[src/rtl/cond_flag_unit.sv]
// Condition/flag unit: stores ALU flags, evaluates ARM condition codes, issues gated strobes.
// Latency 1 cycle from accept to strobes/flags; stall=1 freezes every register (no internal buffering).
module cond_flag_unit #(
    parameter int                FLAG_W      = 4,
    parameter logic [FLAG_W-1:0] RESET_FLAGS = 4'b0000
) (
    input  logic              clk,
    input  logic              reset,
    input  logic              in_valid,
    input  logic              stall,
    input  logic [3:0]        cond,
    input  logic [FLAG_W-1:0] alu_flags,
    input  logic [1:0]        flag_w,
    input  logic              pcs_in,
    input  logic              reg_w_in,
    input  logic              mem_w_in,
    input  logic              no_write,
    output logic [FLAG_W-1:0] flags,
    output logic              cond_ex,
    output logic              pc_src,
    output logic              reg_write,
    output logic              mem_write,
    output logic              out_valid,
    output logic              undef_seen
);

    logic [FLAG_W-1:0] r_flags;
    logic              r_cond_ex;
    logic              r_pc_src;
    logic              r_reg_write;
    logic              r_mem_write;
    logic              r_out_valid;
    logic              r_undef_seen;

    logic              w_n;
    logic              w_z;
    logic              w_c;
    logic              w_v;
    logic              w_pass;
    logic              w_accept;
    logic              w_undef;
    logic [FLAG_W-1:0] w_flags_nxt;

    assign w_n      = r_flags[3];
    assign w_z      = r_flags[2];
    assign w_c      = r_flags[1];
    assign w_v      = r_flags[0];
    assign w_accept = in_valid & ~stall;
    assign w_undef  = (cond == 4'b1111);

    // Evaluated against the stored flags, i.e. before this instruction's own update.
    always_comb begin
        w_pass = 1'b0;
        case (cond)
            4'd0:    w_pass = w_z;
            4'd1:    w_pass = ~w_z;
            4'd2:    w_pass = w_c;
            4'd3:    w_pass = ~w_c;
            4'd4:    w_pass = w_n;
            4'd5:    w_pass = ~w_n;
            4'd6:    w_pass = w_v;
            4'd7:    w_pass = ~w_v;
            4'd8:    w_pass = w_c & ~w_z;
            4'd9:    w_pass = ~w_c | w_z;
            4'd10:   w_pass = (w_n == w_v);
            4'd11:   w_pass = (w_n != w_v);
            4'd12:   w_pass = ~w_z & (w_n == w_v);
            4'd13:   w_pass = w_z | (w_n != w_v);
            4'd14:   w_pass = 1'b1;
            default: w_pass = 1'b0;
        endcase
    end

    always_comb begin
        w_flags_nxt = r_flags;
        if (w_pass) begin
            if (flag_w[1]) w_flags_nxt[3:2] = alu_flags[3:2];
            if (flag_w[0]) w_flags_nxt[1:0] = alu_flags[1:0];
        end
    end

    always_ff @(posedge clk or posedge reset) begin
        if (reset) begin
            r_flags      <= RESET_FLAGS;
            r_cond_ex    <= 1'b0;
            r_pc_src     <= 1'b0;
            r_reg_write  <= 1'b0;
            r_mem_write  <= 1'b0;
            r_out_valid  <= 1'b0;
            r_undef_seen <= 1'b0;
        end else if (!stall) begin
            if (w_accept) begin
                r_flags     <= w_flags_nxt;
                r_cond_ex   <= w_pass;
                r_pc_src    <= pcs_in & w_pass;
                r_reg_write <= reg_w_in & ~no_write & w_pass;
                r_mem_write <= mem_w_in & w_pass;
                r_out_valid <= 1'b1;
                if (w_undef) r_undef_seen <= 1'b1;
            end else begin
                r_cond_ex   <= 1'b0;
                r_pc_src    <= 1'b0;
                r_reg_write <= 1'b0;
                r_mem_write <= 1'b0;
                r_out_valid <= 1'b0;
            end
        end
    end

    assign flags      = r_flags;
    assign cond_ex    = r_cond_ex;
    assign pc_src     = r_pc_src;
    assign reg_write  = r_reg_write;
    assign mem_write  = r_mem_write;
    assign out_valid  = r_out_valid;
    assign undef_seen = r_undef_seen;

endmodule

[config.mk]
export PLATFORM = asap7
export DESIGN_NAME = cond_flag_unit
export DESIGN_NICKNAME = d
export VERILOG_FILES = /design/src/rtl/cond_flag_unit.sv
export SDC_FILE = /design/constraint.sdc
export NUM_CORES = 1
export LEC_CHECK = 0
export ABC_AREA = 1
export BUFFER_PORTS_ARGS = -buffer_cell BUFx2_ASAP7_75t_R
export CELL_PAD_IN_SITES_DETAIL_PLACEMENT = 0
export CELL_PAD_IN_SITES_GLOBAL_PLACEMENT = 1
export CORE_MARGIN = 1
export CORE_UTILIZATION = 39
export CORNER = TC
export CTS_CLUSTER_DIAMETER = 15
export DETAILED_ROUTE_END_ITERATION = 8
export GPL_TIMING_DRIVEN = 0
export PLACE_DENSITY_LB_ADDON = 0.1
export SLEW_MARGIN = 20
export SYNTH_ARGS = -nofsm -noshare
export SYNTH_HDL_FRONTEND = slang
export SYNTH_SLANG_ARGS = --single-unit
[constraint.sdc]
# times in ps, capacitances in fF
create_clock -name clk -period 345 [get_ports clk]
set_clock_uncertainty 10 [all_clocks]
set_input_delay 34.5 -clock clk [delete_from_list [all_inputs] [get_ports clk]]
set_output_delay 34.5 -clock clk [all_outputs]
set_load 0.5 [all_outputs]
**Word-level counts from Yosys, hierarchy flattened**

Cells that the tools add are included.

- Register bits after elaboration: 10
- Input bits: 18
- Output and inout bits: 10
- Word-level logic and storage cells: 50

- Eq/ne operators: 17
- Mux-type cells: 6
- Bitwise logic cells: 15
- Reduce and logical (&&, ||, !) cells: 4

Operator list:

| operator | count |
|---|---|
| 4-bit equality test, second input constant | 8 |
| 4-bit by 3-bit equality test with 1-bit output, second input constant | 4 |
| 1-bit one-hot mux with 15 select lines | 1 |
| 4-bit by 2-bit equality test with 1-bit output, second input constant | 2 |
| 4-bit AND reduction | 2 |
| 1-bit AND | 7 |
| 1-bit inverter | 6 |
| 1-bit two-way mux | 5 |
| 4-bit by 1-bit equality test with 1-bit output, second input constant | 1 |
| 4-bit logical NOT | 1 |
| 3-bit AND reduction | 1 |
| 1-bit OR | 2 |
| 1-bit equality test | 1 |
| 1-bit != test | 1 |

**Depth between registers and ports, before layout**

- Word-level depth: 5
- Mapped depth: 10
- Mapped depth without buffers: 9

**Worst setup path after synthesis**

OpenSTA, ideal clock, no wires.

- Path type: reg-to-reg
- Start: register r_flags[0] (netlist: flags[0])
- End: register r_flags[0] (netlist: flags[0])
- Library setup time: 22.8 ps
- Data arrival time: 236.7 ps
- Data required time: 312.2 ps
- Slack: 75.6 ps
- Stages on the path, launching flop included: 8
- Buffers on the path: 0
- Period minus slack after synthesis: 269.4 ps
- Path through: DFFASRHQNx1 > XOR2x2 > NAND2x2 > AOI21x1 > NOR3x1 > AOI21x1 > NAND3x1 > NAND2x1

- Longest elaborated chain between the ends: 4
- Elaborated cells between the ends (all ways): 7
- Those cells by class: 2 x eq/ne; 1 x mux; 3 x bitwise; 1 x reduce/logical

RTL lines:

| item | RTL line | RTL |
|---|---|---|
| from (decl) | 27 | `logic [FLAG_W-1:0] r_flags;` |
| from (signal assigned) | 93 | `r_flags <= w_flags_nxt;` |
| 1-bit != test / 1-bit equality test (equally long branches) | n/a |  |
| 1-bit OR / 1-bit AND (equally long branches) | 68, 67 |  |
| 1-bit one-hot mux with 15 select lines (*) | 54 | `case (cond)` |
| 4-bit AND reduction (no source line) (*) | n/a |  |

Mark *: on every way between the ends. The rest lies on a longest branch, timed or not.
A chain may end at the register's enable or synchronous reset.

**Final worst setup path**

- Start: register r_flags[3] (netlist: flags[3])
- End: register r_flags[1] (netlist: flags[1])

Same word-level chain as after synthesis.

==> reports/results.ini <==
[worst_hold_path]
hold_path_class=in2async

[floorplanning]
rows=20
ios=28
core_area_sq_um=30.03
die_h_microns=7.617
initial_core_util_pct=40.97
die_area_sq_um=58.02
fp.dieW_microns=7.617

[setup_path]
endpoint_kind=flop
r2r_slack_ps=59
required_ps=355
crit_fanout=7
critPathArrivalTime_ps=296
cp.buffers_inverters=1
start_kind=flop
slowest_delay_ps=79
cp_top_family=flip-flops
cp_cell_sequence=XOR2x2 > NAND2x2 > INVx2 > OAI21x1 > NOR3x1 > AOI21x1 > NAND3x1 > NAND2x1
crit_type=reg2reg
slowest_stage=DFFASRHQNx1

[synthesis]
synth.distinct_cells=21
synth.largest_area_cell=DFFASRHQNx1
ys_ff_latch=10
synthArstFlopShare_pct=100.0
synth_xor_area_share_pct=2.607
yosys-top-cells-count=INVx1 (23), NAND2x1 (13), DFFASRHQNx1 (10), OAI21x1 (9), AOI21x1 (8)
postSynthCellCount=102
synth-adder-area-share_pct=0
synth-simple-area-share_pct=30.45
post-synth-top-count-cell=INVx1
synthTopCellsByArea=DFFASRHQNx1 (31%), NAND2x1 (9.2%), OAI21x1 (8.5%)
avgSynthCellArea_sq_um=0.1206
syn-cell-area_sq_um=12.31
synth_flop_cell=DFFASRHQNx1
synth_top_area_share_pct=30.81
synth_comb_area_leader=simple AND/OR/NAND/NOR gates
synth_warnings=1
synth_compound_area_share_pct=22.27
synth_seq_area_share_pct=30.81

[placement]
dpl_worst_slack_ps=58.62
port_buffers=25
dp_hpwl_microns=184.7
place.gp.congestion=0.4739

[clock_network]
clock-root-buffer=BUFx2
ctsResizeCount=0
h-tree-depth=1
clk_latency_ps=39
hold_buffers=0
cts_setup_buffers=0
clkTransAtPathRegs_ps=19
cts_sinks=10
tritoncts=done
cts_buffers=3
cts_max_path_buffers=2

[route]
drc=0
routed_wl_microns=209
vias_per_cell=4.927
drtIter0Drc=24
vias=882
wl_per_cell_microns=1.168
postRouteAntennaNets=0
dr.pass1.iters=2

[power]
p_comb_share_pct=52.7
seqPwrFrac_pct=32.7
power.density_mw_per_mm2=8533
max-vdd-ir-drop_v=0.004708
switching_share_pct=42.53
power.switching_mw=0.05772
p_int_mw=0.07800
power_mw=0.1357
leakagePower_nw=10.27
p_clk_share_pct=14.5

[timing]
tightest_slew_ps=83.63
timing.hold.ws_ps=0.7472
finalMaxSlewViolations=0
fmax_mhz=3500
rsz0062_at_grt=false
setup_violations=0
layout_min_cycle_time_ps=285.7
period_share_pct=82.81
tns_ps=0
hold_violations=0
slew_headroom_pct=73.87
setup_slack_ps=59.30

[final_layout]
multiInputGateArea_sq_um=6.809
syn2layout_area_growth_pct=29.26
drive_above_1_share_pct=32.37
final-seq-area_sq_um=3.791
diodes=0
nFillCells=184
fin_util_pct=52.96
num-nets-final=159

[global_routing]
grt-ovfl-total=0
grt_start_max_net_pins=11
grt_pass1_wl_microns=367
grt_pass1_vias=893
track_usage_pct=4.828

[run]
cap_violations=0

[run_status]
status=completed

## logic make-up (layout without fill, tap and decap cells)
logic type	count (synthesis)	after routing
compound gates	24	24
xor+xnor	2	2
buf+inv	30	58
flops	10	10
other cells	1	10
simple gates	35	35
## layer usage
| metal | routed length (microns) | global-route usage [%] |
|---|---|---|
| M2 | 83 | 10.90 |
| M3 | 91 | 8.738 |
| M4 | 21 | 2.049 |
| M5 | 13 | 2.165 |
| M6 | 0 | 0 |
| M7 | 0 | 0 |
## sequential cells by signal, summed over array words and instances (netlist names)
register    cells
cond_ex         1
flags           4
mem_write       1
out_valid       1
pc_src          1
reg_write       1
undef_seen      1
## placed cells by master (no fill, tap or decap)
cell / n
OAI22x1: 1
NAND2x2: 3
NAND3x1: 6
BUFx6f: 2
AO21x1: 5
INVx2: 2
BUFx2: 29
XNOR2x2: 1
TIEHIx1: 10
NAND2x1: 13
DFFASRHQNx1: 10
XOR2x2: 1
AOI211x1: 1
NOR3x1: 1
OR3x1: 1
INVx4: 2
OAI21x1: 9
AND2x2: 5
INVx1: 23
AOI21x1: 8
NOR2x1: 6
## layout make-up
type	count	area share [%]
inverters	27	8.158
tie cells	10	2.750
plain buffers	3	2.291
flip-flops and latches	10	23.83
repair buffers	25	11.46
clock buffers	3	1.375
well taps	40	7.333
multi-input cells	61	42.80
## worst paths after layout
kind | startpoint | endpoint | depth (start not counted)
hold reg to reg | reg_write | reg_write | 1
min in group clk | mem_w_in | mem_write | 2
hold / removal | reset | reg_write | 2
max in group asynchronous | reset | flags[1] | 2
setup / recovery | flags[3] | flags[1] | 8
setup reg to reg | flags[3] | flags[1] | 8
## per-stage QoR
step | cells | area (sq um)
floorplan | 111 | 12.70
global placement | 176 | 15.69
detailed placement | 176 | 15.69
CTS | 179 | 15.91
global route | 179 | 15.91
finish | 179 | 15.91
## power by group through the flow
stage                     clock (mW)  sequential, mW  combinational (mW)
after global placement             0          0.0455              0.0719
after CTS                     0.0199          0.0447              0.0724
after detailed placement           0          0.0454              0.0722
after global routing          0.0214          0.0452              0.0759
final                         0.0197          0.0444              0.0715
after floorplan                    0          0.0443              0.0557
(Power assumes the default switching activity.)
